File: src/rtl/mem_stage_pkg.sv
// mem_stage_pkg: shared types and helpers for the RV32I memory-access stage.
//   - state_e      : transaction FSM states (IDLE / REQ / WAIT)
//   - F3_*         : RV32I load/store funct3 encodings
//   - SZ_*         : access-size code carried in funct3[1:0]
//   - CAUSE_*      : M_fault_cause encodings
//   - byte_en()    : byte-enable mask for a given size and address offset
//   - store_lanes(): lane-replicated store data for a given size
//   - misaligned() : natural-alignment violation check (used only when
//                    MEM_STAGE_MISALIGN_TRAP_EN is defined)
package mem_stage_pkg;

  typedef enum logic [1:0] {
    S_IDLE = 2'd0,
    S_REQ  = 2'd1,
    S_WAIT = 2'd2
  } state_e;

  localparam logic [2:0] F3_B  = 3'b000;
  localparam logic [2:0] F3_H  = 3'b001;
  localparam logic [2:0] F3_W  = 3'b010;
  localparam logic [2:0] F3_BU = 3'b100;
  localparam logic [2:0] F3_HU = 3'b101;

  localparam logic [1:0] SZ_B = 2'b00;
  localparam logic [1:0] SZ_H = 2'b01;
  localparam logic [1:0] SZ_W = 2'b10;

  localparam logic [1:0] CAUSE_NONE     = 2'd0;
  localparam logic [1:0] CAUSE_MISALIGN = 2'd1;
  localparam logic [1:0] CAUSE_TIMEOUT  = 2'd2;
  localparam logic [1:0] CAUSE_ILLEGAL  = 2'd3;

  // Low address bits below the access width are ignored here, so an
  // unaligned half/word access is rounded down to its natural boundary.
  function automatic logic [3:0] byte_en(input logic [1:0] sz, input logic [1:0] a);
    case (sz)
      SZ_B:    byte_en = 4'b0001 << a;
      SZ_H:    byte_en = 4'b0011 << {a[1], 1'b0};
      default: byte_en = 4'b1111;
    endcase
  endfunction

  function automatic logic [31:0] store_lanes(input logic [1:0] sz, input logic [31:0] d);
    case (sz)
      SZ_B:    store_lanes = {4{d[7:0]}};
      SZ_H:    store_lanes = {2{d[15:0]}};
      default: store_lanes = d;
    endcase
  endfunction

  function automatic logic misaligned(input logic [1:0] sz, input logic [1:0] a);
    case (sz)
      SZ_H:    misaligned = a[0];
      SZ_W:    misaligned = (a != 2'b00);
      default: misaligned = 1'b0;
    endcase
  endfunction

endpackage

File: src/rtl/mem_load_align.sv
// mem_load_align: combinational load-data alignment.
// Selects the byte/halfword lane addressed by addr_lo_i out of the bus word
// and sign- or zero-extends it according to the RV32I load funct3.
// Ports:
//   rdata_i   [31:0] raw word returned by data memory
//   addr_lo_i [1:0]  byte offset of the access
//   funct3_i  [2:0]  LB/LH/LW/LBU/LHU encoding
//   data_o    [31:0] aligned, extended load result (0 for non-load codes)
module mem_load_align
  import mem_stage_pkg::*;
(
  input  logic [31:0] rdata_i,
  input  logic [1:0]  addr_lo_i,
  input  logic [2:0]  funct3_i,
  output logic [31:0] data_o
);

  logic [7:0]  byte_s;
  logic [15:0] half_s;

  // Lane select: byte by full offset, halfword by offset bit 1 only
  always_comb begin
    byte_s = 8'd0;
    half_s = 16'd0;
    case (addr_lo_i)
      2'b00:   byte_s = rdata_i[7:0];
      2'b01:   byte_s = rdata_i[15:8];
      2'b10:   byte_s = rdata_i[23:16];
      2'b11:   byte_s = rdata_i[31:24];
      default: byte_s = 8'd0;
    endcase
    if (addr_lo_i[1]) begin
      half_s = rdata_i[31:16];
    end else begin
      half_s = rdata_i[15:0];
    end
  end

  // Extension to 32 bits according to width and signedness
  always_comb begin
    data_o = 32'd0;
    case (funct3_i)
      F3_B:    data_o = {{24{byte_s[7]}}, byte_s};
      F3_BU:   data_o = {24'd0, byte_s};
      F3_H:    data_o = {{16{half_s[15]}}, half_s};
      F3_HU:   data_o = {16'd0, half_s};
      F3_W:    data_o = rdata_i;
      default: data_o = 32'd0;
    endcase
  end

endmodule

File: src/rtl/mem_stage.sv
// mem_stage: RV32I memory-access pipeline stage.
// Executes loads/stores held in the M pipeline register over a
// req/gnt/rvalid data bus, stalls upstream while a transaction is open and
// emits one W_valid pulse per completed access.
// Optional feature macro: MEM_STAGE_MISALIGN_TRAP_EN -- when defined,
// misaligned half/word accesses fault with cause 1 instead of being
// rounded down to an aligned access.
// Ports:
//   clk, rst                 clock, synchronous active-high reset
//   M_valid/M_mem_read/M_mem_write/M_funct3/M_alu_out/M_rs2_data
//                            instruction in the M register
//   M_stall                  upstream hold request (combinational)
//   W_valid/W_load_data      completion pulse and aligned load result
//   M_fault/M_fault_cause    registered fault pulse and its cause
//   dm_req/dm_we/dm_addr/dm_be/dm_wdata, dm_gnt/dm_rvalid/dm_rdata
//                            data-memory bus
// Parameter BUS_TIMEOUT: cycles spent in REQ+WAIT before an abort (1..65535).
module mem_stage
  import mem_stage_pkg::*;
#(
  parameter int unsigned BUS_TIMEOUT = 255
) (
  input  logic        clk,
  input  logic        rst,
  input  logic        M_valid,
  input  logic        M_mem_read,
  input  logic        M_mem_write,
  input  logic [2:0]  M_funct3,
  input  logic [31:0] M_alu_out,
  input  logic [31:0] M_rs2_data,
  output logic        M_stall,
  output logic        W_valid,
  output logic [31:0] W_load_data,
  output logic        M_fault,
  output logic [1:0]  M_fault_cause,
  output logic        dm_req,
  output logic        dm_we,
  output logic [31:0] dm_addr,
  output logic [3:0]  dm_be,
  output logic [31:0] dm_wdata,
  input  logic        dm_gnt,
  input  logic        dm_rvalid,
  input  logic [31:0] dm_rdata
);

  localparam logic [15:0] TO_LAST = 16'(BUS_TIMEOUT - 32'd1);

  state_e      state_q, state_d;
  logic [15:0] cnt_q, cnt_d;

  logic        dm_req_q;
  logic        dm_we_q;
  logic [31:0] dm_addr_q;
  logic [3:0]  dm_be_q;
  logic [31:0] dm_wdata_q;
  logic [2:0]  ld_f3_q;
  logic [1:0]  ld_alo_q;

  logic        w_valid_q;
  logic [31:0] w_data_q, w_data_d;
  logic        fault_q, fault_d;
  logic [1:0]  cause_q, cause_d;

  logic        mem_op_s;
  logic        is_store_s;
  logic        f3_legal_s;
  logic        misalign_s;
  logic        timeout_s;
  logic        accept_s;
  logic        done_s;
  logic        stall_s;
  logic [31:0] ld_data_s;

  // Decode of the instruction currently presented by the M register
  always_comb begin
    mem_op_s   = M_valid & (M_mem_read | M_mem_write);
    // Both read and write set is executed as a store.
    is_store_s = M_mem_write;
    case (M_funct3)
      F3_B, F3_H, F3_W: f3_legal_s = 1'b1;
      F3_BU, F3_HU:     f3_legal_s = ~is_store_s;
      default:          f3_legal_s = 1'b0;
    endcase
`ifdef MEM_STAGE_MISALIGN_TRAP_EN
    misalign_s = misaligned(M_funct3[1:0], M_alu_out[1:0]);
`else
    misalign_s = 1'b0;
`endif
  end

  // Abort fires on the BUS_TIMEOUT-th cycle spent in REQ/WAIT.
  assign timeout_s = (cnt_q == TO_LAST);

  // Transaction FSM: next state, counter, completion/fault and stall
  always_comb begin
    state_d  = state_q;
    cnt_d    = cnt_q;
    accept_s = 1'b0;
    done_s   = 1'b0;
    fault_d  = 1'b0;
    cause_d  = CAUSE_NONE;
    stall_s  = 1'b0;
    case (state_q)
      S_IDLE: begin
        cnt_d = 16'd0;
        if (mem_op_s) begin
          if (!f3_legal_s) begin
            fault_d = 1'b1;
            cause_d = CAUSE_ILLEGAL;
          end else if (misalign_s) begin
            fault_d = 1'b1;
            cause_d = CAUSE_MISALIGN;
          end else begin
            accept_s = 1'b1;
            stall_s  = 1'b1;
            state_d  = S_REQ;
          end
        end else begin
          state_d = S_IDLE;
        end
      end
      S_REQ: begin
        cnt_d   = cnt_q + 16'd1;
        stall_s = 1'b1;
        if (timeout_s) begin
          state_d = S_IDLE;
          fault_d = 1'b1;
          cause_d = CAUSE_TIMEOUT;
        end else if (dm_gnt) begin
          state_d = S_WAIT;
        end else begin
          state_d = S_REQ;
        end
      end
      S_WAIT: begin
        cnt_d = cnt_q + 16'd1;
        // A response in the last allowed cycle still completes normally.
        if (dm_rvalid) begin
          done_s  = 1'b1;
          state_d = S_IDLE;
        end else if (timeout_s) begin
          state_d = S_IDLE;
          fault_d = 1'b1;
          cause_d = CAUSE_TIMEOUT;
        end else begin
          stall_s = 1'b1;
          state_d = S_WAIT;
        end
      end
      default: begin
        state_d = S_IDLE;
        cnt_d   = 16'd0;
      end
    endcase
  end

  // Write-back data: stores report zero, loads the aligned word
  always_comb begin
    if (done_s && !dm_we_q) begin
      w_data_d = ld_data_s;
    end else begin
      w_data_d = 32'd0;
    end
  end

  mem_load_align u_load_align (
    .rdata_i   (dm_rdata),
    .addr_lo_i (ld_alo_q),
    .funct3_i  (ld_f3_q),
    .data_o    (ld_data_s)
  );

  // State, timeout counter and bus request flop
  always_ff @(posedge clk) begin
    if (rst) begin
      state_q  <= S_IDLE;
      cnt_q    <= 16'd0;
      dm_req_q <= 1'b0;
    end else begin
      state_q  <= state_d;
      cnt_q    <= cnt_d;
      dm_req_q <= (state_d == S_REQ);
    end
  end

  // Bus attributes captured at accept and held until the next accept
  always_ff @(posedge clk) begin
    if (rst) begin
      dm_we_q    <= 1'b0;
      dm_addr_q  <= 32'd0;
      dm_be_q    <= 4'd0;
      dm_wdata_q <= 32'd0;
      ld_f3_q    <= 3'd0;
      ld_alo_q   <= 2'd0;
    end else if (accept_s) begin
      dm_we_q    <= is_store_s;
      dm_addr_q  <= {M_alu_out[31:2], 2'b00};
      dm_be_q    <= byte_en(M_funct3[1:0], M_alu_out[1:0]);
      dm_wdata_q <= store_lanes(M_funct3[1:0], M_rs2_data);
      ld_f3_q    <= M_funct3;
      ld_alo_q   <= M_alu_out[1:0];
    end
  end

  // Completion and fault pulses towards write-back
  always_ff @(posedge clk) begin
    if (rst) begin
      w_valid_q <= 1'b0;
      w_data_q  <= 32'd0;
      fault_q   <= 1'b0;
      cause_q   <= CAUSE_NONE;
    end else begin
      w_valid_q <= done_s;
      w_data_q  <= w_data_d;
      fault_q   <= fault_d;
      cause_q   <= cause_d;
    end
  end

  // Stall is forced low while reset is asserted.
  assign M_stall       = stall_s & ~rst;
  assign W_valid       = w_valid_q;
  assign W_load_data   = w_data_q;
  assign M_fault       = fault_q;
  assign M_fault_cause = cause_q;
  assign dm_req        = dm_req_q;
  assign dm_we         = dm_we_q;
  assign dm_addr       = dm_addr_q;
  assign dm_be         = dm_be_q;
  assign dm_wdata      = dm_wdata_q;

endmodule

File: config.mk
export PLATFORM = asap7
export DESIGN_NAME = mem_stage
export DESIGN_NICKNAME = d
export VERILOG_FILES = /design/src/rtl/mem_stage_pkg.sv /design/src/rtl/mem_load_align.sv /design/src/rtl/mem_stage.sv
export SDC_FILE = /design/constraint.sdc
export NUM_CORES = 1
export LEC_CHECK = 0
export BUFFER_PORTS_ARGS = -buffer_cell BUFx2_ASAP7_75t_R
export CAP_MARGIN = 20
export CORE_AREA = 1 1 19.2 14.9
export CORNER = BC
export DETAILED_ROUTE_END_ITERATION = 8
export DIE_AREA = 0 0 20.2 15.9
export PLACE_DENSITY_LB_ADDON = 0.3
export SYNTH_ARGS = -nofsm -noshare
export SYNTH_HDL_FRONTEND = slang
export SYNTH_SLANG_ARGS = --single-unit
File: constraint.sdc
# times in ps, capacitances in fF
create_clock -name clk -period 225 [get_ports clk]
set_input_delay 22.5 -clock clk [delete_from_list [all_inputs] [get_ports clk]]
set_output_delay 22.5 -clock clk [all_outputs]
set_load 2 [all_outputs]
Yosys cells after proc, flatten, opt, wreduce, memory -nomap -nowiden. Index checks and enable logic that the tools add are counted.

Add/subtract/negate cells: 1. Equal/unequal tests: 16. Shift-type cells: 2. Multiplexer cells: 31. Bitwise logic cells: 7. Reduce and logical (&&, ||, !) cells: 12.

Operators with widths (number): $pmux 32 s5 (1); $pmux 32 s2 (1); $pmux 8 s4 (1); $mux 2 (10); $add 16x1->16 const B (1); $eq 16x8->1 const B (1); $mux 16 (1); $eq 3x3->1 const B (4); $pmux 2 s3 (2); $mux 1 (11); $eq 2x1->1 const B (4); $pmux 4 s2 (1); $reduce_or 2->1 (4); $eq 2x2->1 const B (3); $eq 3x1->1 const B (2); $eq 3x2->1 const B (2); $logic_not 2->1 (3); $logic_not 3->1 (2); $pmux 1 s3 (2); $not 1->1 (4); $shl 1x2->4 const A (1); $shl 2x2->4 const A (1); $reduce_or 3->1 (1); $and 1x1->1 (2); 4 further kinds (4).

Register bits after elaboration: 127. Logic and storage cells: 82.

Depth between registers and ports, before layout. Gate-level depths: netlist of the first run.

Depth in word-level cells: 7. Mapped depth: 7.

Cells and area by module. A second synthesis of the first run with hierarchy kept.

Cells, all modules: 686. Area total of the unflattened synthesis: 85.978 um^2.

By module, submodules not included: mem_stage (times used 1, cells each 582, area an instance 75.145 um^2); mem_load_align (times used 1, cells each 104, area an instance 10.833 um^2).

Worst setup path before layout of the first run. Ideal clock, no wire load.

Path type: flip-flop to flip-flop. From: register cnt_q[0]. To: register cnt_q[12]. Library setup time: 15.0 ps. Data arrival time: 169.5 ps. Required time: 210.0 ps. Setup slack: 40.5 ps. Cell stages (with the launch flop): 6. Buffers on the path: 1. Period minus slack after synthesis: 184.5 ps. Cells stage by stage: DFFHQNx1 -> OR5x1 -> BUFx6f -> OR4x1 -> XOR2x2 -> AND2x2.

Cells in the longest elaborated chain, start to end: 1.

RTL lines: start, declared (line mem_stage.sv:49) `logic [15:0] cnt_q, cnt_d;`; start signal, assigned (line mem_stage.sv:181) `cnt_q <= cnt_d;`; $add 16x1->16 (line mem_stage.sv:123, mem_stage.sv:136).

No other way between the ends. A chain may end at the register's enable or synchronous reset.

Worst setup path in the final report of the first run.
From: register cnt_q[13]. To: output M_stall.

Cells in the longest elaborated chain, start to end: 5.

RTL lines: $eq 16x8->1 (line mem_stage.sv:92) `assign timeout_s = (cnt_q == TO_LAST);`; $mux 1 (line mem_stage.sv:141) `end else if (timeout_s) begin`; $mux 1 (line mem_stage.sv:138) `if (dm_rvalid) begin`; $pmux 1 s3 (line mem_stage.sv:103) `case (state_q)`; $and 1x1->1 (line mem_stage.sv:221) `assign M_stall = stall_s & ~rst;`; end, declared (line mem_stage.sv:31) `output logic M_stall,`.

No other way between the ends.

==> impl_metrics.toml, run 1 <==
[cells_and_area]
final_cell_area_um2 = 119.5
fin_util_pct = 47.82
syn_to_final_growth_pct = 39.73
fill_cells = 1290
diodes = 0
final_cell_mix = "BUFx2, DFFHQNx1, INVx1, NAND2x1, OA211x2"
final_nets = 1138
final_common_cell = "BUFx2"
drive_above_1_share_pct = 58.09

[die]
ios = 213
rows = 51
start_util_pct = 34.22
die_h_um = 15.90
core-area_um2 = 249.8
die_area_um2 = 321.2
die_w_um = 20.20

[grt]
gr-usage-all-layers_pct = 8.416
grt_overflow = 0
grt_pass1_wl_um = 3458
grt_max_degree = 74
grt_pass1_vias = 7236

[worst_setup_path]
r2r_cells = 6
startpoint_type = "flop"
cp-startpoint = "cnt_q[13]"
r2r_start = "state_q[1]"
worstPathRequired_ps = 203
crit_end = "M_stall"
arrival_ps = 198
end_kind = "output port"
rrSetupSlack_ps = 18
crit_type = "flop to output port"
crit-reg2reg-capture = "dm_addr[19]"
crit_fanout = 5

[power]
leakage_nw = 77.31
power.total_mw = 2.541
pwr_density_cell_nw_per_um2 = 21270
ir_worst_vdd_mv = 9.284

[synthesis]
async_flop_share_pct = 0
synth_cells = 681
mappedNetlistArea_um2 = 85.50
yosys_warnings = 1
ys_ff_latch = 125
avgSynthCellArea_um2 = 0.1255
synth_cell_types = 33
yosysSeqAreaShare_pct = 42.63
synth-main-ff-cell = "DFFHQNx1"

[sta]
maxSlewHeadroom_pct = 67.73
setup_violations = 0
hold_viol = 0
fin_skew_ps = 3.328
period_share_pct = 98.03
fmax_ghz = 4.534
drv_slew = 0
worst_pin_slew_ps = 103.3
min_period_ps = 220.6
rsz0062_at_grt = "true"
finalSetupTns_ps = 0

[detailed_routing]
vias = 7429
route.m4.wl_um = 259
post_drt_wl_per_cell_um = 1.929
viasPerCell = 6.477
wirelength_um = 2212
drt-pass1-iter-count = 4
first_iter_violations = 251
ant_nets = 0
wl_m3_um = 978
route.detailed.drc = 0
wl_m2_um = 876

[clocking]
cts_root_buf = "BUFx4"
clock_sinks = 125
clk_pin_slew_ps = 12
clk_latency_ps = 61
htreeDepth = 4
cts_max_path_buffers = 2
cts_tree = "done"
cts_buffers = 17

[status]
status = "finished clean"

[worst_hold_path]
hp-class = "input port to flop"

[placement]
place_area_um2 = 101.2
dpl.hpwl_um = 1533
place_congestion = 0.5469
place.port_buffers = 210

[run]
maxCapViolCount = 0
routing by layer:
layer	share of wire [%]	track usage (%)
M7	0	0
M6	0	0
M5	4.4	2.685
M4	12	3.875
M3	44	15.66
M2	40	19.04
synthesized netlist by cell type, types with 15 or more instances:
library cell  count  area, µm²
AND2x2           49      4.287
AND3x1           16      1.400
AO21x1           33      2.887
AO221x1          15      2.187
AO32x1           25      2.916
BUFx2            35      2.552
BUFx3            15      1.312
DFFHQNx1        125      36.45
INVx1           116      5.074
NAND2x1          83      7.261
OA211x2          82      9.564
OA21x2           35      3.572
power by group:
part | switching (mW) | leakage (nW) | internal [mW]
Sequential | 0.0313 | 20.7 | 0.898
Clock | 0.369 | 6.32 | 0.804
Combinational | 0.197 | 50.3 | 0.242
area by class of cell:
type / count / area (µm²) / area share (%)
clock buffer: 29 / 6.342 / 5.309
clock inverter: 3 / 0.2624 / 0.2197
inverter: 117 / 5.132 / 4.296
multi-input combinational: 385 / 39.58 / 33.13
sequential: 125 / 36.52 / 30.57
tap: 102 / 2.974 / 2.490
tie: 2 / 0.08748 / 0.07322
timing repair buffer: 384 / 28.56 / 23.91
registers in the layout, summed over array words and instances, names as in the netlist:
| signal | cells |
|---|---|
| M_fault | 1 |
| cnt_q | 16 |
| ld_alo_q | 2 |
| dm_addr | 30 |
| state_q | 2 |
| W_valid | 1 |
| M_fault_cause | 1 |
| ld_f3_q | 3 |
| dm_be | 4 |
| dm_we | 1 |
| dm_wdata | 32 |
| W_load_data | 32 |
stage by stage:
| step | worst slack (ps) | instances | hold WS [ps] |
|---|---|---|---|
| 2_1_floorplan | 40.51 | 682 | 25.91 |
| 3_3_place_gp | 25.80 | 958 | 38.45 |
| 3_5_place_dp | 23.41 | 958 | 38.20 |
| 4_1_cts | -0.2833 | 1141 | 0.1427 |
| 5_1_grt | -5.104 | 1147 | 0.001214 |
| 6_report | 4.436 | 1147 | 3.101 |
worst max-delay path: stages, from the launching register on:
cell	delay [ps]
DFFHQNx2	47
AND3x1	20
AND5x1	29
AO21x1	18
AOI21x1	8
BUFx3	15
what timing repair did:
item | 4_1_cts | 5_1_grt
gates cloned | 0 | 0
hold endpoints to repair | 106 | 5
pin swaps | 4 | 2
setup endpoints to repair | 1 | 1
setup buffers | 8 | 3
hold buffers | 143 | 5
resized for setup | 6 | 0
cells by family (layout without fill, tap and decap cells):
group | after synthesis | after routing | share of synthesized area [%]
DFF | 125 | 125 | 42.63
other | 1 | 2 | 0.05116
xor gates and xnor gates | 3 | 3 | 0.5628
and+or+nand+nor | 182 | 182 | 19.39
AOI/OAI and AO/OA | 200 | 200 | 26.33
buffers and inverters | 170 | 533 | 11.03
worst min path at each step:
stage                start             end  slack (ps)  cells past startpoint
6_report       dm_rdata[5]  W_load_data[5]           3                      4
5_1_grt        dm_rdata[2]  W_load_data[2]       0.001                      4
4_1_cts        dm_rdata[9]  W_load_data[9]         0.1                      4
3_5_place_dp           rst      state_q[0]          38                      2
3_3_place_gp           rst      state_q[0]          38                      2
2_1_floorplan    dm_rvalid         W_valid          26                      1
Note: power is estimated with default switching activity, not from simulation.
==> inputs of run 2 (changes only) <==
==> constraint.sdc (replaced) <==
# times in ps, capacitances in fF
create_clock -name clk -period 225 [get_ports clk]
set_input_delay 11.25 -clock clk [delete_from_list [all_inputs] [get_ports clk]]
set_output_delay 11.25 -clock clk [all_outputs]
set_load 2 [all_outputs]
==> impl_metrics.toml, run 2 (same netlist as run 1, synthesis figures left out) <==
[die]
die_w_um = 20.20
core-area_um2 = 249.8
die_h_um = 15.90
die_area_um2 = 321.2
start_util_pct = 34.22
ios = 213
rows = 51

[clocking]
cts_tree = "done"
clk_latency_ps = 62
cts_buffers = 17
cts_max_path_buffers = 2
cts_root_buf = "BUFx4"
clock_sinks = 125
htreeDepth = 4
clk_pin_slew_ps = 12

[detailed_routing]
ant_nets = 0
viasPerCell = 6.372
post_drt_wl_per_cell_um = 1.882
vias = 8029
drt-pass1-iter-count = 4
route.detailed.drc = 0
wirelength_um = 2371
first_iter_violations = 247

[sta]
hold_viol = 0
worst_pin_slew_ps = 122.9
hold_slack_ps = 2.681
period_share_pct = 96.22
fin_skew_ps = 3.503
setup_violations = 0
drv_slew = 0
maxSlewHeadroom_pct = 61.58
fmax_ghz = 4.619
min_period_ps = 216.5

[cells_and_area]
diodes = 0
drive_above_1_share_pct = 62.69
final_cell_mix = "BUFx2, DFFHQNx1, INVx1, OA211x2, NAND2x1"
final_nets = 1253
final_common_cell = "BUFx2"
fin_util_pct = 51.32
syn_to_final_growth_pct = 49.97

[placement]
place_congestion = 0.5585
place.port_buffers = 210
dpl.hpwl_um = 1527

[grt]
grt_pass1_wl_um = 3549
gr-usage-all-layers_pct = 8.657
m4_usage_pct = 4.361
grt_pass1_vias = 7406
grt_overflow = 0
grt.busiest_layer = "M2"
grt_util_m2_pct = 19.78
grt_util_m3_pct = 15.45
grt_max_degree = 74

[power]
ir_worst_vdd_mv = 5.900
power.switching_uw = 620.3
netSwitchingFraction_pct = 24.53
pwr-share-clk_pct = 43.4
p_int_mw = 1.908
power_frac_comb_pct = 19.8
pwr_density_cell_nw_per_um2 = 19720
seq_power_share_pct = 36.8
leakage_nw = 84.54

[worst_setup_path]
startpoint_type = "flop"
slowest_stage = "DFFHQNx1"
arrival_ps = 205
worstPathRequired_ps = 214
slowest_delay_ps = 39
crit_chain = "BUFx3, NOR3x1, AND5x1, AO21x1, AOI21x1, BUFx3"
crit_fanout = 3
crit_type = "flop to output port"
end_kind = "output port"
path_common_cell = "BUFx3"

[status]
status = "finished clean"

[run]
maxCapViolCount = 0

[worst_hold_path]
hp-class = "input port to flop"
-- run 2: changes by cell type in the layout (fill, tap and decap cells not counted), moves of 3 or more --
cell and change:
NAND2x1 -4, BUFx2 +105, NAND2x2 +4, BUFx3 +3, INVx5 +3
-- run 2: critical path: cells and delay by family, from the launching register on --
family	cells	cell delay, ps
AND/OR/NAND/NOR	2	44
flip-flops	1	39
buffers and inverters	2	32
AO/OA/AOI/OAI	2	27
-- run 2: final timing paths --
kind / end / slack [ps] / from / cells after the start
max: M_stall / 9 / cnt_q[6] / 6
min: cnt_q[11] / 3 / rst / 4
max reg2reg: dm_addr[11] / 10 / state_q[0] / 7
min reg2reg: cnt_q[11] / 48 / cnt_q[11] / 2
-- run 2: repair_timing --
| action | CTS | global route |
|---|---|---|
| endpoints found under the hold margin | 120 | 35 |
| pin swaps | 2 | 6 |
| setup buffers | 7 | 10 |
| cloned | 1 | 0 |
| resized for setup | 5 | 13 |
| hold buffers | 201 | 55 |
| endpoints found under the setup margin | 1 | 29 |
-- run 2: final cells by class --
class,count,area [µm²]
fillers,1235,121.6
multi-input cells,385,39.88
repair buffers,499,37.53
flip-flops and latches,125,36.54
clock buffers,26,5.686
inverters,117,5.147
well taps,102,2.974
clock inverters,4,0.3791
tie cells,2,0.08748
-- run 2: through the flow --
stage / TNS (ps) / worst slack, ps / cells / cell area (µm²) / total power [mW]
2_1_floorplan: 0 / 40.51 / 682 / 85.54 / 1.226
3_3_place_gp: 0 / 29.61 / 959 / 101.7 / 1.337
3_5_place_dp: 0 / 27.56 / 959 / 101.7 / 1.336
4_1_cts: 0 / 1.267 / 1198 / 123.3 / 2.510
5_1_grt: -1.006 / -1.006 / 1260 / 128.2 / 2.593
6_report: 0 / 8.501 / 1260 / 128.2 / 2.529
-- run 2: power by group through the flow --
| stage | Combinational, mW | Clock (mW) | Sequential (mW) |
|---|---|---|---|
| after global routing | 0.522 | 1.14 | 0.932 |
| after detailed placement | 0.383 | 0 | 0.954 |
| after floorplan | 0.276 | 0 | 0.950 |
| after CTS | 0.474 | 1.11 | 0.929 |
| final | 0.500 | 1.10 | 0.930 |
| after global placement | 0.382 | 0 | 0.955 |
-- run 2: metal layers --
metal / wire, µm / vias to the layer above
M7: 0 / -
M6: 0 / 0
M5: 108 / 0
M4: 339 / 140
M3: 1030 / 639
M2: 892 / 4017
M1: - / 3233
